## config.mk

```make
export PLATFORM = asap7
export DESIGN_NAME = fetch_unit
export DESIGN_NICKNAME = d
export VERILOG_FILES = /design/src/rtl/fetch_unit.sv
export SDC_FILE = /design/constraint.sdc
export NUM_CORES = 1
export LEC_CHECK = 0
export BUFFER_PORTS_ARGS = -buffer_cell BUFx2_ASAP7_75t_R
export CORE_UTILIZATION = 31
export CORNER = BC
export DETAILED_ROUTE_END_ITERATION = 10
export GPL_TIMING_DRIVEN = 0
export HOLD_SLACK_MARGIN = 3.0
export REMOVE_ABC_BUFFERS = 1
export SLEW_MARGIN = 20
export SYNTH_ARGS = -nofsm -noshare
export SYNTH_HDL_FRONTEND = slang
export SYNTH_SLANG_ARGS = --single-unit
export TNS_END_PERCENT = 20
```

## constraint.sdc

```tcl
# times in ps, capacitances in fF
create_clock -name clk -period 390 [get_ports clk]
set_input_delay 0 -clock clk [delete_from_list [all_inputs] [get_ports clk]]
set_output_delay 0 -clock clk [all_outputs]
set_load 10 [all_outputs]
```

## src/rtl/fetch_unit.sv

```systemverilog
// rtl/fetch_unit.sv - instruction fetch FSM with a single outstanding imem request and deferred redirect
module fetch_unit #(
  parameter logic [31:0] RESET_PC  = 32'h00000000,
  parameter logic [31:0] NOP_INSTR = 32'hFC000000
) (
  input  logic        clk,
  input  logic        rst_n,
  input  logic        StallF,
  input  logic        BranchD,
  input  logic [31:0] PCBranchD,
  output logic        imem_req,
  output logic [31:0] imem_addr,
  input  logic        imem_ready,
  input  logic        imem_rvalid,
  input  logic [31:0] imem_rdata,
  output logic [31:0] RD,
  output logic [31:0] PCPlus4F,
  output logic [31:0] PCF,
  output logic        FetchBusy
);

  typedef enum logic [1:0] {
    IDLE  = 2'd0,
    REQ   = 2'd1,
    WAIT  = 2'd2,
    VALID = 2'd3
  } state_t;

  state_t      state;
  logic [31:0] pc;
  logic [31:0] instr_buf;
  logic [31:0] redirect_target;
  logic        redirect_pending;

  // A branch arriving in the same cycle as the response must win over the stale data.
  logic        branch_take;
  logic        redirect_now;
  logic [31:0] redirect_pc;

  assign branch_take  = BranchD && !StallF;
  assign redirect_now = redirect_pending || branch_take;
  assign redirect_pc  = branch_take ? PCBranchD : redirect_target;

  assign PCF       = pc;
  assign imem_addr = pc;
  assign PCPlus4F  = pc + 32'd4;
  assign imem_req  = (state == REQ);
  assign FetchBusy = (state != VALID);
  assign RD        = (state == VALID) ? instr_buf : NOP_INSTR;

  always_ff @(posedge clk) begin
    if (!rst_n) begin
      state            <= IDLE;
      pc               <= RESET_PC;
      instr_buf        <= NOP_INSTR;
      redirect_target  <= 32'd0;
      redirect_pending <= 1'b0;
    end else begin
      case (state)
        IDLE: begin
          if (BranchD) pc <= PCBranchD;
          state <= REQ;
        end
        REQ: begin
          // PC is frozen while the request is in flight; redirects are parked.
          if (branch_take) begin
            redirect_target  <= PCBranchD;
            redirect_pending <= 1'b1;
          end
          if (imem_ready) state <= WAIT;
        end
        WAIT: begin
          if (imem_rvalid) begin
            if (redirect_now) begin
              pc               <= redirect_pc;
              redirect_pending <= 1'b0;
              state            <= REQ;
            end else begin
              instr_buf <= imem_rdata;
              state     <= VALID;
            end
          end else if (branch_take) begin
            redirect_target  <= PCBranchD;
            redirect_pending <= 1'b1;
          end
        end
        VALID: begin
          if (!StallF) begin
            pc    <= BranchD ? PCBranchD : pc + 32'd4;
            state <= REQ;
          end
        end
        default: state <= IDLE;
      endcase
    end
  end

endmodule

```

; ---- After elaboration in Yosys (flattened, before gate mapping)
; Index checks and enable logic that the tools add are counted.
; Widths: inputs -> output; s select.
[totals]
reg_bits = 99
in_bits = 70
out_inout_bits = 130
word_cells = 48
[classes]
add_sub_neg = 1
eq_ne = 11
muxes = 19
bitwise = 1
n_reduce_logical = 11
[op_table]
columns = operator, count
row1 = $mux 32, 8
row2 = $pmux 32 s3, 1
row3 = $pmux 32 s2, 1
row4 = $add 32x3->32 const B, 1
row5 = $ne 2x2->1 const B, 6
row6 = $mux 2, 4
row7 = $pmux 2 s4, 1
row8 = $reduce_and 3->1, 2
row9 = $reduce_and 5->1, 1
row10 = $eq 2x2->1 const B, 2
row11 = $reduce_and 2->1, 2
row12 = $mux 1, 3
row13 = $ne 3x3->1 const B, 1
row14 = $reduce_bool 3->1, 1
row15 = $eq 2x1->1 const B, 1
row16 = $logic_not 2->1, 1
row17 = $ne 2x1->1 const B, 1
row18 = $pmux 1 s2, 1
row19 = $reduce_bool 2->1, 1
row20 = $logic_and 1x1->1, 1
row21 = $logic_not 1->1, 1
row22 = $logic_or 1x1->1, 1
row23 = $not 1->1, 1

; ---- Longest topological paths before layout
; Gate-level depths: netlist (run 1).
[logic_depth]
depth_word = 6
depth_mapped = 8
ltp_nobuf = 5

; ---- Worst setup path before layout (run 1)
; Ideal clock, no wire load.
[synth_timing]
path_type = reg2reg
start = register pc[2] (netlist: PCF[2])
end = register pc[21] (netlist: PCF[21])
setup_ps = 15.1
arrival_ps = 257.3
t_required_ps = 374.9
path_slack_ps = 117.6
stages_incl_launch_ff = 8
path_buffers = 2
synth_period_minus_slack_ps = 272.4
cell_sequence = DFFHQNx1 > OR5x1 > BUFx3 > OR4x1 > BUFx6f > NOR3x1 > AND5x1 > OA31x2
[synth_via]
elab_chain_cells = 4
[synth_lines]
columns = item, line
row1 = start: declaration, 30  ; logic [31:0] pc;
row2 = start signal: assignment, 61  ; if (BranchD) pc <= PCBranchD;
row3 = start signal: assignment, 75  ; pc <= redirect_pc;
row4 = start signal: assignment, 89  ; pc <= BranchD ? PCBranchD : pc + 32'd4;
row5 = $add 32x3->32, 89
row6 = $mux 32, 89
row7 = $mux 32, 88  ; if (!StallF) begin
row8 = $pmux 32 s3, 59  ; case (state)
; Every way passes these cells. The select of a mux whose other input is x is not followed.
; A chain may end at the register's enable or synchronous reset.

; ---- Worst setup path after layout (run 1)
[layout_timing]
start = register pc[2] (netlist: PCF[2])
end = output PCPlus4F[31]
[layout_via]
elab_chain_cells = 1
[layout_lines]
columns = item, line
row1 = $add 32x3->32, 46  ; assign PCPlus4F = pc + 32'd4;
row2 = end: declaration, 17  ; output logic [31:0] PCPlus4F,
; Every way passes these cells.

==> out/qor_table.md, run 1 <==
| Metric | This run |
|---|---|
| Leakage power total | 73.2 nW |
| Global-route usage over all layers | 0.0798 |
| Launch point of the worst reg-to-reg path | state[1] |
| Post-synthesis cell count | 673 |
| Critical Path AT | 371 ps |
| Pin count of the biggest net entering global routing | 35 |
| Class of the tightest hold or removal check | input pin to register |
| Synthesis-stage register bit count | 99 |
| Insertion delay of the later-clocked pin in the worst-skew pair | 50 ps |
| RSZ-0062 raised after global routing | false |
| Via density per instance | 6.58 |
| Vias in the first global route | 7063 |
| Detailed Place HPWL | 1.55 mm |
| Detail Route M4 WL | 330 um |
| Final worst hold slack | 4.61 ps |
| Post-synthesis async set-or-reset flop share | 0 |
| Kind of start point of the critical path | register |
| Kind of end point of the critical path | output pin |
| Number of cell instances on the worst register-to-register path | 9 |
| Final clock period utilization by the worst path | 0.951 |
| Most used flip-flop cell after synthesis | DFFHQNx1_ASAP7_75t_R |
| Slew margin rel. | 0.301 |
| PD cells | 9680 mW/mm^2 |
| Routed wire per std cell | 2.04 um |
| Post-layout power | 1.13 mW |
| Share of cells above drive strength 1 | 0.615 |
| DR DRC count | 0 |
| Library cell occupying the most area in the post-synthesis netlist | DFFHQNx1_ASAP7_75t_R |
| Required time of the critical path | 390 ps |
| TritonCTS clock tree | done |
| Worst Min Path Start | PCBranchD[16] |
| Area Growth Syn to Fin | 39.0% |
| Terminating pin of the worst hold path | PCF[16] |
| CTS sink count | 99 |
| Total of max-cap violations | 0 |
| Netlist area before placement | 83.8 sq um |
| Routed vias | 7671 |
| DIE AREA | 340 sq um |
| WL M3 | 1.09 mm |
| Count of endpoints failing hold in the final timing report | 0 |
| Outcome | complete, no violations |
| Number of nets with antenna violations after routing | 0 |
| Avg Cell Area, Syn | 0.125 sq um |
| Remaining Overflow, GRT | 0 |
| Total setup violations reported at the end of the flow | 0 |
| Number of buffers created by CTS | 9 |
| Input/output buffers | 199 |
| Unique masters post-synth | 33 |
| R2r setup slk | 76 ps |
| Worst reg2reg path endpoint | instr_buf[31] |
| Worst voltage drop across the vdd grid | 3340 uV |
| Commonest cells in the netlist | 99 x DFFHQNx1_ASAP7_75t_R, 78 x BUFx2_ASAP7_75t_R, 76 x INVx1_ASAP7_75t_R |
| Final GP Congestion | 0.552 |
| Critical path class | register to output pin |
| Initial DRC count | 147 |
| Final Net Count | 1111 |
| Total wire length after detailed routing | 2.38 mm |
| Worst-case clock skew | 3.19 ps |
| Buffer depth of the longest clock path | 2 |
| Post-CTS setup buffer count | 0 |
| Antenna diode instance count | 0 |
| Root Buffer | BUFx4_ASAP7_75t_R |
| Die Wd | 18.4 um |
| Transition time at the pin with the least slew margin | 224 ps |
| Post-route setup slack | 19.0 ps |
| Most instantiated library cell after synthesis | DFFHQNx1_ASAP7_75t_R |
| Hold-critical path depth | 5 |
| Placeable core region | 266 sq um |
| Number of warnings printed during yosys synthesis | 1 |
| Detailed-routing wirelength on M2 | 885 um |
| Final critical path time including I/O delays and setup | 371 ps |
| Final slew viol count | 0 |
| Height of the die | 18.4 um |
| Cells taking the most area after synthesis | DFFHQNx1_ASAP7_75t_R 34%, OA211x2_ASAP7_75t_R 9.9%, NAND2x1_ASAP7_75t_R 7.4%, BUFx2_ASAP7_75t_R 6.8%, OA21x2_ASAP7_75t_R 6.0% |
| Top-area cell type share of the netlist area | 0.344 |
| Top-Level Pins | 200 |
| Global-route wire length before repair | 3.54 mm |
| Maximum operating frequency | 2700 MHz |
| Maximum net fanout on the critical path | 20 |
| Iteration count of the initial detailed-routing pass | 4 |
| Worst-case setup slack after placement | 75.1 ps |
| Starting density of the core | 0.315 |
| Worst-path clk slew | 21 ps |
| Standard-cell row count | 60 |
| Fraction of the yosys area taken by sequential cells | 0.344 |
| H-tree level count | 3 |
[worst max-delay path: stages (launching register included)]
cell and delay [ps]:
DFFHQNx1_ASAP7_75t_R 60, OR5x1_ASAP7_75t_R 55, OR4x1_ASAP7_75t_R 77, OR3x2_ASAP7_75t_R 55, NOR2x1_ASAP7_75t_R 11, XNOR2x2_ASAP7_75t_R 25, BUFx2_ASAP7_75t_R 25
[layer usage]
metal | vias to the layer above | share of wire | GRT usage
M2 | 4067 | 0.37 | 0.173
M5 | 0 | 0.031 | 0.0197
M1 | 3041 | - | -
M6 | 0 | 0 | 0
M4 | 86 | 0.14 | 0.0482
M3 | 477 | 0.46 | 0.152
M7 | - | 0 | 0
[final cells by class]
class | instances | area [sq um]
clock inverter | 4 | 0.321
multi-input combinational | 415 | 45.6
clock buffer | 11 | 1.11
inverter | 76 | 3.32
tap | 120 | 3.50
fill | 1389 | 149
timing repair buffer | 440 | 33.8
sequential | 99 | 28.9
[worst max path at each step]
stage / depth (start not counted) / endpoint / startpoint
after floorplan: 4 / instr_buf[0] / state[1]
after global placement: 4 / instr_buf[10] / state[1]
after detailed placement: 6 / PCPlus4F[31] / PCF[2]
after CTS: 6 / PCPlus4F[31] / PCF[2]
after global routing: 6 / PCPlus4F[31] / PCF[2]
final: 6 / PCPlus4F[31] / PCF[2]
[repair_timing]
action,4_1_cts,5_1_grt
endpoints found under the hold margin,98,44
resized for setup,0,0
hold buffers,189,45
[logic make-up (layout without fill, tap and decap cells)]
group,count (synthesis),in the layout,share of synthesized area
buffers and inverters,159,531,0.113
AND/OR/NAND/NOR,200,200,0.219
XOR/XNOR,18,18,0.0344
flip-flops,99,99,0.344
AO/OA/AOI/OAI,197,197,0.288
[placed cells by master (no fill, tap or decap), types with 6 or more instances in the layout]
cell type,instances
NAND2x1_ASAP7_75t_R,71
AO32x1_ASAP7_75t_R,9
BUFx4_ASAP7_75t_R,9
AND2x2_ASAP7_75t_R,20
DFFHQNx1_ASAP7_75t_R,99
BUFx2_ASAP7_75t_R,434
AO222x2_ASAP7_75t_R,11
AO221x1_ASAP7_75t_R,11
OA31x2_ASAP7_75t_R,9
OAI21x1_ASAP7_75t_R,13
OA211x2_ASAP7_75t_R,71
OR3x1_ASAP7_75t_R,18
OR4x1_ASAP7_75t_R,10
INVx1_ASAP7_75t_R,76
XNOR2x2_ASAP7_75t_R,17
AND3x1_ASAP7_75t_R,16
NOR2x1_ASAP7_75t_R,41
OR2x2_ASAP7_75t_R,6
BUFx16f_ASAP7_75t_R,6
AOI21x1_ASAP7_75t_R,7
AO21x1_ASAP7_75t_R,9
OA21x2_ASAP7_75t_R,49
NOR3x1_ASAP7_75t_R,6
[power breakdown]
group	leakage [nW]	switching, mW	internal (mW)
clock	1.04	0.137	0.0713
combinational	56.2	0.278	0.184
sequential	15.9	0.0323	0.424
[state kept, by name (all words and copies together) (netlist names)]
| register | count |
|---|---|
| state | 2 |
| redirect_pending | 1 |
| instr_buf | 32 |
| redirect_target | 32 |
| PCF | 32 |
[metrics by stage]
stage,area (sq um),std cells,TNS [ps],utilization
after floorplan,77.6,590,0,-
after global placement,95.6,909,-631,0.360
after detailed placement,98.0,916,0,0.368
after CTS,113,1120,0,0.426
after global routing,116,1165,0,0.438
final,116,1165,0,0.438
Note: power is estimated with default switching activity, not from simulation.
==> inputs of run 2 (changes only) <==
--- a/config.mk
+++ b/config.mk
@@ -5,13 +5,16 @@
 export SDC_FILE = /design/constraint.sdc
 export NUM_CORES = 1
 export LEC_CHECK = 0
+export ABC_AREA = 1
 export BUFFER_PORTS_ARGS = -buffer_cell BUFx2_ASAP7_75t_R
-export CORE_UTILIZATION = 31
+export CORE_UTILIZATION = 55
 export CORNER = BC
 export DETAILED_ROUTE_END_ITERATION = 10
 export GPL_TIMING_DRIVEN = 0
 export HOLD_SLACK_MARGIN = 3.0
+export PLACE_DENSITY = 0.83
 export REMOVE_ABC_BUFFERS = 1
+export SETUP_SLACK_MARGIN = 15.0
 export SLEW_MARGIN = 20
 export SYNTH_ARGS = -nofsm -noshare
 export SYNTH_HDL_FRONTEND = slang
==> out/qor_table.md, run 2 <==
| Metric | This run | vs previous |
|---|---|---|
| CTS sink count | 99 | unchanged |
| Launch point of the worst reg-to-reg path | state[1] |  |
| Count of endpoints failing hold in the final timing report | 0 | unchanged |
| Iteration count of the initial detailed-routing pass | 4 | unchanged |
| Routed vias | 8898 | +16% |
| Fraction of the yosys area taken by sequential cells | 0.290 | -0.0545 |
| Total of max-cap violations | 0 | unchanged |
| Final worst hold slack | 4.39 ps | -0.216 ps |
| Remaining Overflow, GRT | 0 | unchanged |
| Final GP Congestion | 0.557 | +0.89% |
| Root Buffer | BUFx4_ASAP7_75t_R |  |
| Hold-critical path depth | 7 | +2 |
| Vias in the first global route | 8420 | +19% |
| Routed wire per std cell | 1.95 um | -4.2% |
| H-tree level count | 3 | unchanged |
| Cells taking the most area after synthesis | DFFHQNx1_ASAP7_75t_R 29%, NAND2x1_ASAP7_75t_R 12%, NOR2x1_ASAP7_75t_R 10%, OA211x2_ASAP7_75t_R 6.2%, OAI21x1_ASAP7_75t_R 6.2% |  |
| Library cell occupying the most area in the post-synthesis netlist | DFFHQNx1_ASAP7_75t_R |  |
| Final critical path time including I/O delays and setup | 342 ps | -28.7 ps |
| Detailed-routing wirelength on M2 | 857 um | -3.2% |
| Detailed Place HPWL | 1.62 mm | +4.4% |
| Kind of start point of the critical path | register |  |
| Worst Min Path Start | PCBranchD[22] |  |
| Number of cell instances on the worst register-to-register path | 8 | -1 |
| Total wire length after detailed routing | 2.61 mm | +10% |
| Number of warnings printed during yosys synthesis | 1 | unchanged |
| Top-area cell type share of the netlist area | 0.290 | -0.0545 |
| Number of nets with antenna violations after routing | 0 | unchanged |
| Number of buffers created by CTS | 9 | unchanged |
| Commonest cells in the netlist | 138 x NAND2x1_ASAP7_75t_R, 115 x NOR2x1_ASAP7_75t_R, 113 x INVx1_ASAP7_75t_R |  |
| Buffers plus inverters on the worst setup path | 4 | +3 |
| Critical path's largest stage delay | 60 ps | -17 ps |
| Worst-path clk slew | 30 ps | +9 ps |
| TritonCTS clock tree | done |  |
| Buffer depth of the longest clock path | 2 | unchanged |
| Worst-case clock skew | 6.82 ps | +3.62 ps |
| Starting density of the core | 0.562 | +0.247 |
| Standard cell with the maximum stage delay on the critical path | DFFHQNx1_ASAP7_75t_R |  |
| Total setup violations reported at the end of the flow | 0 | unchanged |
| Critical path depth | 8 | +2 |
| Top-Level Pins | 200 | unchanged |
| M4 Use GR | 0.0483 | about the same |
| Synthesis-stage register bit count | 99 | unchanged |
| Global-route wire length before repair | 4.01 mm | +13% |
| Pin count of the biggest net entering global routing | 64 | +83% |
| Antenna diode instance count | 0 | unchanged |
| Via density per instance | 6.66 | +1.1% |
| Required time of the critical path | 434 ps | +44 ps |
| Leakage power total | 78.1 nW | +6.7% |
| Top cell by count, worst path | INVx3_ASAP7_75t_R |  |
| Detail Route M4 WL | 334 um | +1.2% |
| Transition time at the pin with the least slew margin | 149 ps | -74.6 ps |
| Insertion delay of the later-clocked pin in the worst-skew pair | 55 ps | +5 ps |
| Critical Path AT | 386 ps | +15 ps |
| DR DRC count | 0 | unchanged |
| Post-layout power | 1.57 mW | +40% |
| R2r setup slk | 48 ps | -29 ps |
| Share of cells above drive strength 1 | 0.479 | -0.137 |
| Kind of end point of the critical path | register |  |
| PD cells | 11900 mW/mm^2 | +23% |
| Outcome | complete, no violations |  |
| Post-CTS setup buffer count | 0 | unchanged |
| Global-route usage over all layers | 0.129 | +0.0493 |
| Placeable core region | 177 sq um | -33% |
| Critical path class | register to register |  |
| Critical path cell sequence | INVx3, NAND2x2, INVx2, NAND2x1, NOR2x2, INVx3, OA211x2, BUFx2 |  |
| Die Wd | 15.5 um | -16% |
| Class of the tightest hold or removal check | input pin to register |  |
| Most instantiated library cell after synthesis | NAND2x1_ASAP7_75t_R |  |
| Height of the die | 15.5 um | -16% |
| Total Neg Setup Slack | 0 ps | unchanged |
| WL M3 | 1.31 mm | +21% |
| Slew margin rel. | 0.534 | +0.233 |
| Post-synthesis cell count | 873 | +30% |
| Post-synthesis async set-or-reset flop share | 0 | unchanged |
| DIE AREA | 239 sq um | -30% |
| RSZ-0062 raised after global routing | false |  |
| Input/output buffers | 199 | unchanged |
| Standard-cell row count | 49 | -18% |
| Worst voltage drop across the vdd grid | 3620 uV | +8.2% |
| Final Net Count | 1304 | +17% |
| Gr busiest metal | M3 |  |
| Area Growth Syn to Fin | 32.7% |  |
| Initial DRC count | 206 | +40% |
| Commonest cells after routing, fill and taps aside | 422 x BUFx2_ASAP7_75t_R, 138 x NAND2x1_ASAP7_75t_R, 115 x NOR2x1_ASAP7_75t_R |  |
| Global routing M3 resource utilization | 0.275 | +0.123 |
| Final slew viol count | 0 | unchanged |
| Terminating pin of the worst hold path | PCF[22] |  |
| Delay-heaviest family, CP | buffers and inverters |  |
| Worst reg2reg path endpoint | instr_buf[12] |  |
| Maximum net fanout on the critical path | 58 | +190% |
| Netlist area before placement | 99.6 sq um | +19% |
| Avg Cell Area, Syn | 0.114 sq um | -8.4% |
| Leading cell type in the layout, fill and taps excluded | BUFx2_ASAP7_75t_R |  |
| Final clock period utilization by the worst path | 0.878 | -0.0735 |
| M2 Use GR | 0.260 | +0.0875 |
| Maximum operating frequency | 2920 MHz | +8.4% |
| Unique masters post-synth | 30 | -9.1% |
| Most used flip-flop cell after synthesis | DFFHQNx1_ASAP7_75t_R |  |
run 2: area by class of cell:
cell class                      count  area, sq um
Multi-Input combinational cell    575         59.0
Fill cell                         840         45.1
Timing Repair Buffer              431         33.1
Sequential cell                    99         28.9
Inverter                          118         5.29
Tap cell                           98         2.86
Clock inverter                      7         2.07
Clock buffer                        9        0.919
run 2: repair_timing:
item                                   CTS  global route
setup endpoints to repair                7            20
pin swaps                                0             1
endpoints found under the hold margin   99             0
gates cloned                             0             1
hold buffers                           223             0
resized for setup                        1             0
run 2: where the power goes:
group	switching (mW)	internal, mW
sequential	0.0549	0.458
clock	0.178	0.0806
combinational	0.519	0.282
total	0.752	0.820
run 2: worst max path at each step:
stage / start / to / slack [ps]
6_report: state[1] / instr_buf[12] / 48
3_3_place_gp: state[1] / redirect_target[31] / -28
4_1_cts: state[1] / instr_buf[24] / 27
2_1_floorplan: state[1] / redirect_target[2] / 26
5_1_grt: state[1] / instr_buf[19] / 39
3_5_place_dp: state[1] / instr_buf[12] / 17
run 2: tightest hold or removal path, delay by kind of cell:
family                 cells  cell delay [ps]
and+or+nand+nor            1               14
buffers and inverters      3               28
AOI/OAI and AO/OA          3               28
run 2: kinds of logic (layout without fill, tap and decap cells):
| group | Yosys count | after routing | synth area share |
|---|---|---|---|
| buffers and inverters | 200 | 565 | 0.119 |
| AO/OA/AOI/OAI | 229 | 229 | 0.260 |
| XOR/XNOR | 15 | 15 | 0.0242 |
| flip-flops | 99 | 99 | 0.290 |
| AND/OR/NAND/NOR | 330 | 331 | 0.307 |
run 2: per-layer routing:
layer,share of wire,vias to the layer above
M5,0.042,4
M7,0,-
M1,-,3476
M2,0.33,4630
M6,0.00077,0
M4,0.13,123
M3,0.50,665
run 2: stage by stage:
stage | setup slack [ps] | util | instance area, sq um | std cells
2_1_floorplan | 25.8 | - | 93.0 | 791
3_3_place_gp | -28.2 | 0.623 | 110 | 1088
3_5_place_dp | 16.6 | 0.633 | 112 | 1095
4_1_cts | 27.5 | 0.742 | 131 | 1334
5_1_grt | 39.2 | 0.746 | 132 | 1337
6_report | 47.6 | 0.746 | 132 | 1337
==> inputs of run 3 (changes only) <==
--- a/config.mk
+++ b/config.mk
@@ -13,6 +13,7 @@
 export GPL_TIMING_DRIVEN = 0
 export HOLD_SLACK_MARGIN = 3.0
 export PLACE_DENSITY = 0.83
+export RECOVER_POWER = 100
 export REMOVE_ABC_BUFFERS = 1
 export SETUP_SLACK_MARGIN = 15.0
 export SLEW_MARGIN = 20
==> out/qor_table.md, run 3 (same netlist as run 2, synthesis figures left out) <==
| Metric | This run | vs previous |
|---|---|---|
| Final worst hold slack | 4.47 ps | +0.0769 ps |
| Critical path cell sequence | INVx3, NAND2x2, INVx1, NAND2x1, NOR2x2, INVx3, OA211x2, BUFx2 |  |
| Hold-critical path depth | 7 | unchanged |
| Standard-cell row count | 49 | unchanged |
| Required time of the critical path | 434 ps | about the same |
| Detailed Place HPWL | 1.62 mm | unchanged |
| Critical path's largest stage delay | 58 ps | -3 ps |
| Area taken by multi-input logic gates | 58.6 sq um | -0.59% |
| Routed vias | 8877 | -0.24% |
| Via density per instance | 6.64 | -0.24% |
| Antenna diode instance count | 0 | unchanged |
| Total setup violations reported at the end of the flow | 0 | unchanged |
| RSZ-0062 raised after global routing | false |  |
| Number of buffers created by CTS | 9 | unchanged |
| Commonest cells after routing, fill and taps aside | 427 x BUFx2_ASAP7_75t_R, 141 x NAND2x1_ASAP7_75t_R, 118 x NOR2x1_ASAP7_75t_R |  |
| Share of cells above drive strength 1 | 0.472 | -0.00646 |
| Starting density of the core | 0.562 | unchanged |
| Worst-path clk slew | 30 ps | about the same |
| Instance area at placement | 112 sq um | unchanged |
| Maximum net fanout on the critical path | 58 | unchanged |
| Vias in the first global route | 8420 | unchanged |
| Leading cell type in the layout, fill and taps excluded | BUFx2_ASAP7_75t_R |  |
| Global-route usage over all layers | 0.129 | unchanged |
| Post-CTS setup buffer count | 0 | unchanged |
| Height of the die | 15.5 um | unchanged |
| Initial DRC count | 175 | -15% |
| Placeable core region | 177 sq um | unchanged |
| TritonCTS clock tree | done |  |
| Top cell by count, worst path | INVx3_ASAP7_75t_R |  |
| Slew margin rel. | 0.527 | -0.00710 |
| Maximum operating frequency | 2790 MHz | -4.6% |
| Final slew viol count | 0 | unchanged |
| CTS sink count | 99 | unchanged |
| Critical path class | register to register |  |
| DR DRC count | 0 | unchanged |
| Input/output buffers | 199 | unchanged |
| Count of endpoints failing hold in the final timing report | 0 | unchanged |
| Buffers plus inverters on the worst setup path | 4 | unchanged |
| Kind of start point of the critical path | register |  |
| Number of cell instances on the worst register-to-register path | 8 | unchanged |
| Number of nets with antenna violations after routing | 0 | unchanged |
| Post-layout power | 1.56 mW | -0.87% |
| Global-route wire length before repair | 4.01 mm | unchanged |
| Top-Level Pins | 200 | unchanged |
| Total Neg Setup Slack | 0 ps | unchanged |
| Routed wire per std cell | 1.96 um | +0.19% |
| Final clock period utilization by the worst path | 0.920 | +0.0419 |
| Transition time at the pin with the least slew margin | 151 ps | +2.27 ps |
| Class of the tightest hold or removal check | input pin to register |  |
| PD cells | 11900 mW/mm^2 | about the same |
| DIE AREA | 239 sq um | unchanged |
| Number of fill cells | 856 | +1.9% |
| Die Wd | 15.5 um | unchanged |
| Total non-filler cell area in the finished layout | 131 sq um | -0.87% |
| H-tree level count | 3 | unchanged |
| Area taken by flip-flops and latches | 28.9 sq um | unchanged |
| Worst-case clock skew | 5.87 ps | -0.948 ps |
| Remaining Overflow, GRT | 0 | unchanged |
| Total wire length after detailed routing | 2.62 mm | +0.19% |
| Final GP Congestion | 0.557 | unchanged |
| Critical Path AT | 403 ps | +16 ps |
| Root Buffer | BUFx4_ASAP7_75t_R |  |
| Delay-heaviest family, CP | buffers and inverters |  |
| Kind of end point of the critical path | register |  |
| Pin count of the biggest net entering global routing | 64 | unchanged |
| Total of max-cap violations | 0 | unchanged |
| Final critical path time including I/O delays and setup | 359 ps | +16.3 ps |
| Critical path depth | 8 | unchanged |
| Buffer depth of the longest clock path | 2 | unchanged |
| Leakage power total | 76.9 nW | -1.5% |
| Standard cell with the maximum stage delay on the critical path | DFFHQNx1_ASAP7_75t_R |  |
| Insertion delay of the later-clocked pin in the worst-skew pair | 54 ps | about the same |
| Area Growth Syn to Fin | 31.6% |  |
| Worst voltage drop across the vdd grid | 3570 uV | -1.4% |
| Outcome | complete, no violations |  |
| Iteration count of the initial detailed-routing pass | 4 | unchanged |
| Fraction of the core area covered by cells at the end of the flow | 0.739 | -0.00650 |
| Final Net Count | 1304 | unchanged |
[run 3: cell types whose count changed in the layout (fill, tap and decap cells not counted)]
cell | previous run | this run
NOR2x2_ASAP7_75t_R | 5 | 2
BUFx6f_ASAP7_75t_R | 2 | 0
NOR2x1_ASAP7_75t_R | 115 | 118
INVx2_ASAP7_75t_R | 2 | 0
BUFx10_ASAP7_75t_R | 1 | 0
NAND2x1_ASAP7_75t_R | 138 | 141
BUFx2_ASAP7_75t_R | 422 | 427
BUFx16f_ASAP7_75t_R | 5 | 3
INVx1_ASAP7_75t_R | 113 | 115
NAND2x2_ASAP7_75t_R | 5 | 2
[run 3: routing by layer]
layer | routed length (um) | part of all wire | track usage | vias up
M1 | - | - | - | 3476
M5 | 107 | 0.041 | 0.0419 | 2
M2 | 870 | 0.33 | 0.260 | 4643
M7 | 0 | 0 | 0 | -
M3 | 1320 | 0.50 | 0.275 | 639
M6 | 0 | 0 | 0 | 0
M4 | 324 | 0.12 | 0.0483 | 117
[run 3: worst register-to-register path: stages, from the launching register on]
cell and delay [ps]:
DFFHQNx1_ASAP7_75t_R 58, INVx3_ASAP7_75t_R 28, NAND2x2_ASAP7_75t_R 44, INVx1_ASAP7_75t_R 51, NAND2x1_ASAP7_75t_R 31, NOR2x2_ASAP7_75t_R 20, INVx3_ASAP7_75t_R 54, OA211x2_ASAP7_75t_R 51
BUFx2_ASAP7_75t_R 14
[run 3: path summary, 6_finish.rpt]
path                                 endpoint     startpoint  slack [ps]
worst min register to register  instr_buf[30]  instr_buf[30]          51
worst max-delay path            instr_buf[12]       state[1]          31
worst max register to register  instr_buf[12]       state[1]          31
worst min-delay path                  PCF[22]  PCBranchD[22]           4
[run 3: layout make-up]
cell class,instances,share of cell area
multi-input combinational,575,0.448
sequential,99,0.220
timing repair buffer,431,0.247
tap,98,0.0218
clock buffer,9,0.00701
clock inverter,7,0.0158
inverter,118,0.0402
[run 3: what timing repair did]
action | 4_1_cts | 5_1_grt
resized for setup | 1 | 0
pin swaps | 0 | 1
hold endpoints to repair | 99 | 0
hold buffers | 223 | 0
gates cloned | 0 | 1
setup endpoints to repair | 7 | 20
[run 3: where the power goes]
part           internal (mW)  leakage (nW)  switching (mW)
combinational          0.271          59.5           0.516
clock                 0.0807          1.57           0.179
sequential             0.458          15.8          0.0545
[run 3: stage by stage]
step | setup slack, ps | cells
finish | 31.3 | 1337
global route | 20.8 | 1337
CTS | 27.5 | 1334
detailed placement | 16.6 | 1095
global placement | -28.2 | 1088
floorplan | 25.8 | 791
